[src/rtl/btb_update_arbiter.sv]
`default_nettype none
// +----------------------------------------------------------------------------+
// | Module  : btb_update_arbiter                                               |
// | Brief   : Two-source (Ex/Pd) FIFO arbiter feeding the single BTB write port|
// | Revision: 1.0  initial release                                             |
// +----------------------------------------------------------------------------+
module btb_update_arbiter #(
  parameter int DEPTH        = 4,
  parameter int STARVE_LIMIT = 3
) (
  input  logic        Clk,
  input  logic        Rest,
  input  logic        BtbStop,
  input  logic        BtbFlash,
  input  logic        PdValid,
  output logic        PdReady,
  input  logic [75:0] PdPayload,
  input  logic        ExValid,
  output logic        ExReady,
  input  logic [75:0] ExPayload,
  output logic        UpAble,
  output logic [1:0]  UpAbleBank,
  output logic [31:0] UpPc,
  output logic        UpCntAble,
  output logic [3:0]  UpCnt,
  output logic        BtbUpTypeAble,
  output logic [2:0]  BtbUpType,
  output logic        BtbUpTagetAble,
  output logic [31:0] BtbUpTaget,
  output logic        ArbBusy
);

  localparam int c_PTR_W = $clog2(DEPTH);
  localparam int c_CNT_W = c_PTR_W + 1;
  localparam int c_ST_W  = $clog2(STARVE_LIMIT + 1);
  localparam logic [c_CNT_W-1:0] c_FULL   = c_CNT_W'(DEPTH);
  localparam logic [c_ST_W-1:0]  c_ST_MAX = c_ST_W'(STARVE_LIMIT);

  logic [75:0]        r_pdMem [DEPTH];
  logic [75:0]        r_exMem [DEPTH];
  logic [c_PTR_W-1:0] r_pdWr, r_pdRd, r_exWr, r_exRd;
  logic [c_CNT_W-1:0] r_pdCount, r_exCount;
  logic [c_ST_W-1:0]  r_starve;

  logic        w_pdPush, w_exPush, w_pdGrant, w_exGrant;
  logic [75:0] w_head;

  // Ready is based on the registered count only, so a full FIFO never accepts.
  assign PdReady  = (r_pdCount != c_FULL);
  assign ExReady  = (r_exCount != c_FULL);
  assign w_pdPush = PdValid & PdReady & ~BtbFlash;
  assign w_exPush = ExValid & ExReady;

  assign w_exGrant = ~BtbStop & (r_exCount != '0) &
                     ((r_pdCount == '0) | (r_starve < c_ST_MAX));
  assign w_pdGrant = ~BtbStop & ~w_exGrant & (r_pdCount != '0) & ~BtbFlash;

  assign w_head = w_exGrant ? r_exMem[r_exRd] :
                  w_pdGrant ? r_pdMem[r_pdRd] : '0;

  assign ArbBusy = (r_pdCount != '0) | (r_exCount != '0) | UpAble;

  always_ff @(posedge Clk) begin
    if (w_pdPush) r_pdMem[r_pdWr] <= PdPayload;
    if (w_exPush) r_exMem[r_exWr] <= ExPayload;
  end

  always_ff @(posedge Clk or negedge Rest) begin
    if (!Rest) begin
      r_pdWr    <= '0;
      r_pdRd    <= '0;
      r_pdCount <= '0;
    end else if (BtbFlash) begin
      r_pdWr    <= '0;
      r_pdRd    <= '0;
      r_pdCount <= '0;
    end else begin
      if (w_pdPush)  r_pdWr <= r_pdWr + c_PTR_W'(1);
      if (w_pdGrant) r_pdRd <= r_pdRd + c_PTR_W'(1);
      case ({w_pdPush, w_pdGrant})
        2'b10:   r_pdCount <= r_pdCount + c_CNT_W'(1);
        2'b01:   r_pdCount <= r_pdCount - c_CNT_W'(1);
        default: r_pdCount <= r_pdCount;
      endcase
    end
  end

  always_ff @(posedge Clk or negedge Rest) begin
    if (!Rest) begin
      r_exWr    <= '0;
      r_exRd    <= '0;
      r_exCount <= '0;
    end else begin
      if (w_exPush)  r_exWr <= r_exWr + c_PTR_W'(1);
      if (w_exGrant) r_exRd <= r_exRd + c_PTR_W'(1);
      case ({w_exPush, w_exGrant})
        2'b10:   r_exCount <= r_exCount + c_CNT_W'(1);
        2'b01:   r_exCount <= r_exCount - c_CNT_W'(1);
        default: r_exCount <= r_exCount;
      endcase
    end
  end

  // Starvation counter: only counts Ex wins while Pd work is actually waiting.
  always_ff @(posedge Clk or negedge Rest) begin
    if (!Rest) begin
      r_starve <= '0;
    end else if (BtbFlash) begin
      r_starve <= '0;
    end else if (!BtbStop) begin
      if (w_pdGrant || (r_pdCount == '0))
        r_starve <= '0;
      else if (w_exGrant && (r_starve != c_ST_MAX))
        r_starve <= r_starve + c_ST_W'(1);
    end
  end

  always_ff @(posedge Clk or negedge Rest) begin
    if (!Rest) begin
      UpAble <= 1'b0;
      {UpPc, UpAbleBank, UpCntAble, UpCnt, BtbUpTypeAble, BtbUpType,
       BtbUpTagetAble, BtbUpTaget} <= '0;
    end else begin
      UpAble <= w_exGrant | w_pdGrant;
      {UpPc, UpAbleBank, UpCntAble, UpCnt, BtbUpTypeAble, BtbUpType,
       BtbUpTagetAble, BtbUpTaget} <= w_head;
    end
  end

endmodule
`default_nettype wire
[config.mk]
export PLATFORM = asap7
export DESIGN_NAME = btb_update_arbiter
export DESIGN_NICKNAME = d
export VERILOG_FILES = /design/src/rtl/btb_update_arbiter.sv
export SDC_FILE = /design/constraint.sdc
export NUM_CORES = 1
export LEC_CHECK = 0
export BUFFER_PORTS_ARGS = -buffer_cell BUFx2_ASAP7_75t_R
export CORE_ASPECT_RATIO = 1.75
export CORE_UTILIZATION = 65
export CORNER = TC
export DETAILED_ROUTE_END_ITERATION = 8
export GPL_TIMING_DRIVEN = 0
export PLACE_DENSITY = 0.95
export SYNTH_ARGS = -nofsm -noshare
export SYNTH_HDL_FRONTEND = slang
export SYNTH_SLANG_ARGS = --single-unit
export TNS_END_PERCENT = 30
[constraint.sdc]
# times in ps, capacitances in fF
create_clock -name Clk -period 833 [get_ports Clk]
set_input_delay 83.3 -clock Clk [delete_from_list [all_inputs] [get_ports Clk]]
set_output_delay 83.3 -clock Clk [all_outputs]
set_load 1 [all_outputs]
==> impl_metrics.tcl, run 1 <==
set metrics [dict create \
    hold_viol_final 0 \
    dr_wl_m4_mm 1.29 \
    timing.setup.tns_ps 0 \
    hold_end "r_pdCount[2]" \
    seq_area_um2 213 \
    ant_nets 0 \
    post-route-drc-count 0 \
    syn_area_per_cell_um2 0.131 \
    synthCells 3407 \
    syn_to_final_growth_pct 9.97 \
    final_nets 3934 \
    drv_slew 0 \
    crit_chain "AND3x1 > AND5x1 > INVx1 > BUFx2" \
    cp.depth 4 \
    skew_ps 11.4 \
    grt_use_total 0.151 \
    r2r_setup_slack_ps 464 \
    fin_area_um2 490 \
    critPathCaptureType "primary output" \
    hold_path.class "input port to register" \
    numCtsBuffers 34 \
    cp_max_fo 6 \
    drv_cap 0 \
    cts.sinks 701 \
    hold_start "BtbFlash" \
    ys_seq_elements 701 \
    grt_pass1_wl_mm 15.3 \
    p_per_area_nw_per_um2 8800 \
    final_layout_size_suffix_gt1_frac 0.296 \
    cts_resized 0 \
    total_power_mw 4.31 \
    path_buf_inv 2 \
    place_congestion 0.599 \
    max_stage_delay_ps 80 \
    core_um2 678 \
    status "finished, final reports clean" \
    rr_worst_depth 7 \
    worst_pin_slew_ps 154 \
    finalSetupViolations 0 \
    crit_family "simple AND/OR/NAND/NOR gates" \
    wl_per_cell_um 2.54 \
    portBuffers 236 \
    r2r-start "r_pdCount[2]" \
    die_x_um 21.8 \
    fp.dieH_um 36.6 \
    slowest_stage "DFFASRHQNx1" \
    drt_wl_total_mm 10.3 \
    vias_per_cell 7.65 \
    postCtsSetupBuffers 0 \
    clk_pin_slew_ps 23 \
    yosys.area.top_type "DFFHQNx1" \
    synthTopCellsByArea "DFFHQNx1 40%, AO21x1 12%, NOR2x1 9.0%" \
    rsz0062_at_grt "no" \
    grt.overflow.total 0 \
    cts-root-buf "BUFx8" \
    ctsHoldBuffers 2 \
    clk_latency_ps 96 \
    synth_cell_types 27 \
    whs_path_depth 2 \
    slew_headroom 0.518 \
    reg2reg_to "UpPc[20]" \
    post-place-cells 3991 \
    ioPinCount 238 \
    wl_m3_mm 5.48 \
    clockBufferDepth 3 \
    placed_cell_area_um2 475 \
    ir_worst_vdd_v 0.00358 \
    start_util 0.658 \
    worstSetupStartpointType "register" \
    fin_crit_sh 0.457 \
    cp_data_required_time_ps 750 \
    syn_area_um2 446 \
    drt-pass1-iter-count 4 \
    grt_pass1_vias 28200 \
    p_leak_nw 404 \
    drtIter0Drc 583 \
    multi_input_area_um2 200 \
    dieArea_um2 798 \
    diodes 0 \
    min_period_ps 381 \
    hpwl_mm 7.51 \
    m2_length_mm 3.06 \
    clock.fmax_mhz 2630 \
    grt_max_degree 43 \
    htreeDepth 2 \
    fill_cells 3046 \
    via_count 31000 \
    layoutNonFillerInstCount 4056 \
    synth_top_cell_area_share 0.398 \
    seq_area_frac_synth 0.477 \
    ys.warnings.count 1 \
    critPathArrivalTime_ps 298 \
    cts_tree "built" \
    fp-row-count 127 \
    worstSetupPathType "register to primary output" \
]
[cell usage after synthesis]
cell type and number:
BUFx4f 2, AND3x1 7, AND4x1 3, OA21x2 235
AOI211x1 1, OAI21x1 79, AO32x1 1, BUFx3 20
INVx1 322, XNOR2x2 9, AOI21x1 2, OA211x2 231
DFFHQNx1 608, AND5x1 1, OR4x1 3, TIEHIx1 1
XOR2x2 1, NAND2x1 386, NOR2x1 459, OR3x1 6
AO21x1 610, NAND3x1 3, BUFx2 233, BUFx6f 2
OR2x2 82, DFFASRHQNx1 93, AND2x2 7
[layout make-up]
cell class              instances  share of cell area
multi-input cells            2126               0.407
clock buffers                  49              0.0265
well taps                     254              0.0151
plain buffers                 257              0.0393
inverters                     322              0.0287
tie cells                      93             0.00830
repair buffers                241              0.0374
flip-flops and latches        701               0.434
clock inverters                13             0.00345
[cell families after synthesis]
group | count (synthesis) | share of synthesized area
buffers and inverters | 579 | 0.0748
AOI/OAI and AO/OA | 1159 | 0.256
other | 1 | 0.0000982
xor gates and xnor gates | 10 | 0.00360
DFF | 701 | 0.477
and+or+nand+nor | 957 | 0.189
[cell usage in the layout, fill, tap and decap left out, types with 2 or more instances in the layout]
master / instances
CKINVDCx6p67: 2
BUFx3: 21
BUFx2: 474
BUFx8: 8
NAND2x1: 386
OR2x2: 82
DFFHQNx1: 608
AND4x1: 3
OR4x1: 3
NAND3x1: 3
XNOR2x2: 9
BUFx24: 3
BUFx16f: 32
INVx1: 322
AND3x1: 7
INVx3: 6
AND2x2: 7
OA21x2: 235
AO21x1: 610
INVx5: 2
BUFx4f: 6
AOI21x1: 2
OAI21x1: 79
DFFASRHQNx1: 93
NOR2x1: 459
OR3x1: 6
BUFx6f: 2
OA211x2: 231
TIEHIx1: 93
[per-layer routing]
layer	up-vias	track usage
M5	2	0.0474
M3	2361	0.341
M7	-	0
M1	11700	-
M4	220	0.0350
M2	16700	0.309
M6	0	0
[how the worst max path moves through the flow]
stage            startpoint             end  slack (ps)
4_1_cts        r_exCount[0]         ArbBusy         450
3_3_place_gp       BtbFlash  r_pdMem[0][48]         477
3_5_place_dp       BtbFlash  r_pdMem[0][49]         477
2_1_floorplan      BtbFlash  r_pdMem[0][10]         533
5_1_grt        r_exCount[0]         ArbBusy         442
6_report       r_exCount[0]         ArbBusy         452
[flip-flops by register name, summed over array words and instances, names as in the netlist, 3 cells and up]
signal / cells
BtbUpTaget: 32
r_exMem: 304
UpPc: 32
UpCnt: 4
r_exCount: 3
r_pdCount: 3
BtbUpType: 3
r_pdMem: 304
[where the power goes]
part / leakage (nW) / total, mW / internal, mW / switching, mW
Sequential: 153 / 1.98 / 1.68 / 0.301
Combinational: 229 / 1.65 / 0.886 / 0.765
Clock: 21.6 / 0.681 / 0.335 / 0.346
[per-stage QoR]
step                      hold slack, ps  setup slack [ps]   util
after floorplan                     62.1               533      -
final                               8.11               452  0.723
after CTS                          0.237               450  0.723
after global placement              64.8               477  0.700
after global routing                2.14               442  0.723
after detailed placement            64.7               477  0.701
(Power assumes the default switching activity.)
==> run 2: changes to the inputs <==
--- a/config.mk
+++ b/config.mk
@@ -7,11 +7,11 @@
 export LEC_CHECK = 0
 export BUFFER_PORTS_ARGS = -buffer_cell BUFx2_ASAP7_75t_R
 export CORE_ASPECT_RATIO = 1.75
-export CORE_UTILIZATION = 65
+export CORE_UTILIZATION = 55
 export CORNER = TC
 export DETAILED_ROUTE_END_ITERATION = 8
 export GPL_TIMING_DRIVEN = 0
-export PLACE_DENSITY = 0.95
+export PLACE_DENSITY = 0.88
 export SYNTH_ARGS = -nofsm -noshare
 export SYNTH_HDL_FRONTEND = slang
 export SYNTH_SLANG_ARGS = --single-unit
==> constraint.sdc (replaced) <==
# times in ps, capacitances in fF
create_clock -name Clk -period 340 [get_ports Clk]
set_input_delay 34 -clock Clk [delete_from_list [all_inputs] [get_ports Clk]]
set_output_delay 34 -clock Clk [all_outputs]
set_load 1 [all_outputs]
==> impl_metrics.tcl, run 2 (synthesis results as in run 1) <==
set metrics [dict create \
    status "finished, final reports clean" \
    reg2reg_to "r_exMem[3][67]" \
    clock_power_share 0.154 \
    post-route-drc-count 0 \
    top_regs "r_exMem x304, r_pdMem x304" \
    diodes 0 \
    start_util 0.554 \
    syn_to_final_growth_pct 19.3 \
    cts-root-buf "BUFx8" \
    drv_slew 0 \
    cp_data_required_time_ps 430 \
    fin_crit_sh 0.985 \
    r2r_setup_slack_ps 5 \
    r2r-start "r_exCount[0]" \
    max_stage_delay_ps 83 \
    crit_family "buffers and inverters" \
    skew_ps 10.2 \
    min_period_ps 335 \
    grt_pass1_vias 31500 \
    ir_worst_vdd_v 0.0115 \
    final_nets 4485 \
    final_layout_size_suffix_gt1_frac 0.385 \
    crit_chain "NAND2x2 > OA211x2 > AND2x2 > BUFx2 > BUFx3 > BUFx4f > NOR2x1 > AO21x1" \
    grt_use_total 0.139 \
    numCtsBuffers 35 \
    drv_cap 0 \
    clk_pin_slew_ps 18 \
    slowest_stage "DFFASRHQNx1" \
    fin_hold_ws_ps 5.45 \
    drtIter0Drc 705 \
    ant_nets 0 \
    worstSetupPathType "register to register" \
    grt.overflow.total 0 \
    mostFrequentLayoutCells "997 x BUFx2, 610 x AO21x1, 608 x DFFHQNx1" \
    drt-pass1-iter-count 4 \
    endpoint "r_exMem[3][67]" \
    slew_headroom 0.713 \
    pwr-share-comb 0.396 \
    portBuffers 236 \
    cts_tree "built" \
    drt_wl_total_mm 11.0 \
    wl_per_cell_um 2.38 \
    die_x_um 23.5 \
    hold_viol_final 0 \
    clk_latency_ps 98 \
    critPathArrivalTime_ps 425 \
    seqPwrFrac 0.450 \
    p_leak_nw 445 \
    htreeDepth 2 \
    fp.dieH_um 39.7 \
    p_int_mw 7.28 \
    place_congestion 0.599 \
    clockBufferDepth 3 \
    cp.depth 8 \
    layout_commonest_cell "BUFx2" \
    worstSetupStartpointType "register" \
    clock.fmax_mhz 2990 \
    timing.setup.tns_ps 0 \
    rsz0062_at_grt "yes" \
    path_buf_inv 3 \
    ioPinCount 238 \
    via_count 33400 \
    hpwl_mm 7.71 \
    cp_max_fo 10 \
    placed_cell_area_um2 476 \
    cts.sinks 701 \
    rr_worst_depth 8 \
    hold_path.class "input port to register" \
    p_per_area_nw_per_um2 20300 \
    vias_per_cell 7.22 \
    critical_path.startpoint "r_exCount[0]" \
    finalSetupViolations 0 \
    worst_pin_slew_ps 91.9 \
    grt_max_degree 42 \
    fp-row-count 139 \
    p_sw_frac 0.325 \
    grt_pass1_wl_mm 16.6 \
    critPathCaptureType "register" \
    core_um2 805 \
    dieArea_um2 933 \
    fin_area_um2 531 \
    p_sw_mw 3.51 \
]
-- run 2: how the worst min path moves through the flow --
stage | startpoint | to | slack (ps) | cells after the start
4_1_cts | PdPayload[47] | r_pdMem[2][47] | 0.03 | 4
3_3_place_gp | BtbFlash | r_pdCount[2] | 61 | 2
3_5_place_dp | Rest | BtbUpTaget[14] | 39 | 1
6_report | PdPayload[47] | r_pdMem[2][47] | 5 | 4
5_1_grt | PdPayload[47] | r_pdMem[2][47] | 0.7 | 4
2_1_floorplan | Rest | BtbUpTagetAble | 13 | 0
-- run 2: area by class of cell --
| cell class | count | area (um2) |
|---|---|---|
| multi-input combinational | 2126 | 200 |
| tie | 93 | 4.07 |
| sequential | 701 | 213 |
| inverter | 322 | 14.1 |
| clock buffer | 55 | 13.5 |
| buffer | 257 | 20.0 |
| timing repair buffer | 791 | 58.5 |
| tap | 278 | 8.11 |
| clock inverter | 8 | 0.904 |
| fill | 3780 | 273 |
-- run 2: worst min-delay path, cell delays in order --
cell and delay, ps:
BUFx2 17, BUFx2 18, BUFx2 21, AO21x1 21
-- run 2: repair_timing --
action | CTS | global route
setup endpoints to repair | 99 | 386
setup buffers | 2 | 2
pin swaps | 2 | 2
endpoints found under the hold margin | 712 | 1
gates resized for setup | 7 | 34
hold buffers | 548 | 1
-- run 2: layer usage --
layer / wire, um / share of wire / track usage / up-vias
M4: 1280 / 0.12 / 0.0269 / 199
M1: - / - / - / 12800
M7: 0 / 0 / 0 / -
M3: 6010 / 0.54 / 0.322 / 2395
M2: 3360 / 0.30 / 0.288 / 18000
M5: 376 / 0.034 / 0.0326 / 7
M6: 7 / 0.00064 / 0.000331 / 0
-- run 2: power groups by stage --
stage	combinational, mW	clock (mW)	sequential (mW)
2_1_floorplan	3.37	0	4.86
3_3_place_gp	3.94	0	4.92
3_5_place_dp	3.99	0	4.93
4_1_cts	4.21	1.65	4.86
5_1_grt	4.44	1.71	4.91
6_report	4.27	1.66	4.86
-- run 2: metrics by stage --
step	power (mW)	util	instances	setup slack, ps
after global routing	11.1	0.661	4631	-5.65
after floorplan	8.23	-	3499	43.6
after detailed placement	8.93	0.591	4015	-14.0
final	10.8	0.661	4631	5.01
after CTS	10.7	0.659	4628	0.588
after global placement	8.86	0.590	4013	-5.29
==> run 3: changes to the inputs <==
--- a/config.mk
+++ b/config.mk
@@ -5,13 +5,17 @@
 export SDC_FILE = /design/constraint.sdc
 export NUM_CORES = 1
 export LEC_CHECK = 0
+export ABC_CLOCK_PERIOD_IN_PS = 340
 export BUFFER_PORTS_ARGS = -buffer_cell BUFx2_ASAP7_75t_R
+export CELL_PAD_IN_SITES_DETAIL_PLACEMENT = 2
+export CELL_PAD_IN_SITES_GLOBAL_PLACEMENT = 2
 export CORE_ASPECT_RATIO = 1.75
-export CORE_UTILIZATION = 55
+export CORE_UTILIZATION = 37
 export CORNER = TC
 export DETAILED_ROUTE_END_ITERATION = 8
 export GPL_TIMING_DRIVEN = 0
-export PLACE_DENSITY = 0.88
+export PLACE_DENSITY = 0.89
+export SETUP_SLACK_MARGIN = 20.0
 export SYNTH_ARGS = -nofsm -noshare
 export SYNTH_HDL_FRONTEND = slang
 export SYNTH_SLANG_ARGS = --single-unit
==> impl_metrics.tcl, run 3 (synthesis results as in run 1) <==
set metrics [dict create \
    grt_max_degree 34 \
    drv_slew 0 \
    wl_per_cell_um 2.88 \
    place_congestion 0.586 \
    grt.overflow.total 0 \
    drtIter0Drc 601 \
    clockBufferDepth 3 \
    cp_data_required_time_ps 400 \
    worstSetupStartpointType "register" \
    finalSetupViolations 0 \
    start_util 0.373 \
    via_count 32500 \
    mostFrequentLayoutCells "761 x BUFx2, 610 x AO21x1, 608 x DFFHQNx1" \
    ioPinCount 238 \
    p_per_area_nw_per_um2 21300 \
    htreeDepth 2 \
    critPathArrivalTime_ps 380 \
    rsz0062_at_grt "yes" \
    hold_viol_final 0 \
    vias_per_cell 7.12 \
    clock.fmax_mhz 3120 \
    p_leak_nw 441 \
    fin_hold_ws_ps 6.19 \
    reg2reg_to "UpAbleBank[0]" \
    diodes 0 \
    fp-row-count 169 \
    fp.dieH_um 47.9 \
    ir_worst_vdd_v 0.00790 \
    ant_nets 0 \
    cts_tree "built" \
    core_um2 1200 \
    layoutNonFillerInstCount 4564 \
    r2r-start "r_pdRd[1]" \
    fin_crit_sh 0.942 \
    drt-pass1-iter-count 6 \
    post-route-drc-count 0 \
    layout_commonest_cell "BUFx2" \
    placed_cell_area_um2 480 \
    critical_path.startpoint "r_pdRd[1]" \
    cts-root-buf "BUFx16f" \
    worstSetupPathType "register to register" \
    hpwl_mm 9.38 \
    r2r_setup_slack_ps 20 \
    fin_area_um2 526 \
    die_x_um 28.2 \
    rr_worst_depth 7 \
    post-place-cells 4161 \
    drt_wl_total_mm 13.1 \
    final_layout_size_suffix_gt1_frac 0.354 \
    total_power_mw 11.2 \
    grt_use_total 0.114 \
    drv_cap 0 \
    grt_pass1_vias 32100 \
    clk_pin_slew_ps 23 \
    worst_pin_slew_ps 189 \
    fill_cells 7595 \
    portBuffers 236 \
    fin_util 0.440 \
    status "finished, final reports clean" \
    hold_start "ExPayload[52]" \
    syn_to_final_growth_pct 18.1 \
    slew_headroom 0.409 \
    post-place-ws_ps -18.0 \
    min_period_ps 320 \
    postLayoutSetupSlackWorst_ps 19.7 \
    grt_pass1_wl_mm 19.1 \
    cts.sinks 701 \
    clk_latency_ps 87 \
    numCtsBuffers 36 \
    skew_ps 8.49 \
    top_regs "r_exMem x304, r_pdMem x304" \
    whs_path_depth 4 \
    dieArea_um2 1350 \
    critPathCaptureType "register" \
    final_nets 4273 \
    hold_end "r_exMem[2][52]" \
    hold_path.class "input port to register" \
    cp_max_fo 10 \
    timing.setup.tns_ps 0 \
]
[run 3: cell types whose count changed in the layout (fill, tap and decap cells not counted), moves of 2 or more]
| cell | change |
|---|---|
| INVx3 | +4 |
| BUFx3 | +14 |
| BUFx24 | +34 |
| BUFx12f | +2 |
| BUFx16f | -25 |
| BUFx4f | +5 |
| BUFx10 | -3 |
| BUFx2 | -236 |
| BUFx8 | -8 |
[run 3: critical path, cell delays in order, from the launching register on]
cell         delay (ps)
DFFASRHQNx1          55
BUFx2                34
INVx1                30
BUFx2                42
BUFx2                40
OA211x2              31
AO21x1               27
AO21x1               32
[run 3: how the worst max path moves through the flow]
stage	to	slack, ps	cells after the start
floorplan	r_exMem[2][61]	44	8
global placement	UpPc[21]	-18	7
detailed placement	UpPc[21]	-18	7
CTS	r_pdMem[0][37]	13	8
global route	ArbBusy	11	4
finish	UpAbleBank[0]	20	7
[run 3: layer usage]
layer | wire [um] | GRT usage | vias up
M2 | 4550 | 0.229 | 18600
M4 | 882 | 0.0199 | 180
M1 | - | - | 12400
M7 | 0 | 0 | -
M6 | 0 | 0 | 0
M5 | 320 | 0.0201 | 0
M3 | 7370 | 0.274 | 1283
[run 3: timing repair]
item | 4_1_cts | 5_1_grt
endpoints found under the setup margin | 577 | 576
hold endpoints to repair | 678 | 0
pin swaps | 2 | 3
resized for setup | 27 | 33
setup buffers | 4 | 7
hold buffers | 328 | 0
[run 3: area by class of cell]
class / instances / area, um2 / area share
plain buffers: 257 / 20.6 / 0.0391
clock buffers: 53 / 18.4 / 0.0350
clock inverters: 11 / 1.12 / 0.00213
inverters: 322 / 14.1 / 0.0268
multi-input cells: 2126 / 200 / 0.380
flip-flops and latches: 701 / 213 / 0.404
well taps: 423 / 12.3 / 0.0234
tie cells: 93 / 4.07 / 0.00773
repair buffers: 578 / 43.2 / 0.0822
[run 3: where the power goes]
group	leakage (nW)	switching (mW)	internal [mW]	total, mW
Combinational	258	1.99	2.25	4.24
Sequential	153	0.737	4.12	4.86
Clock	30.5	0.877	1.22	2.10
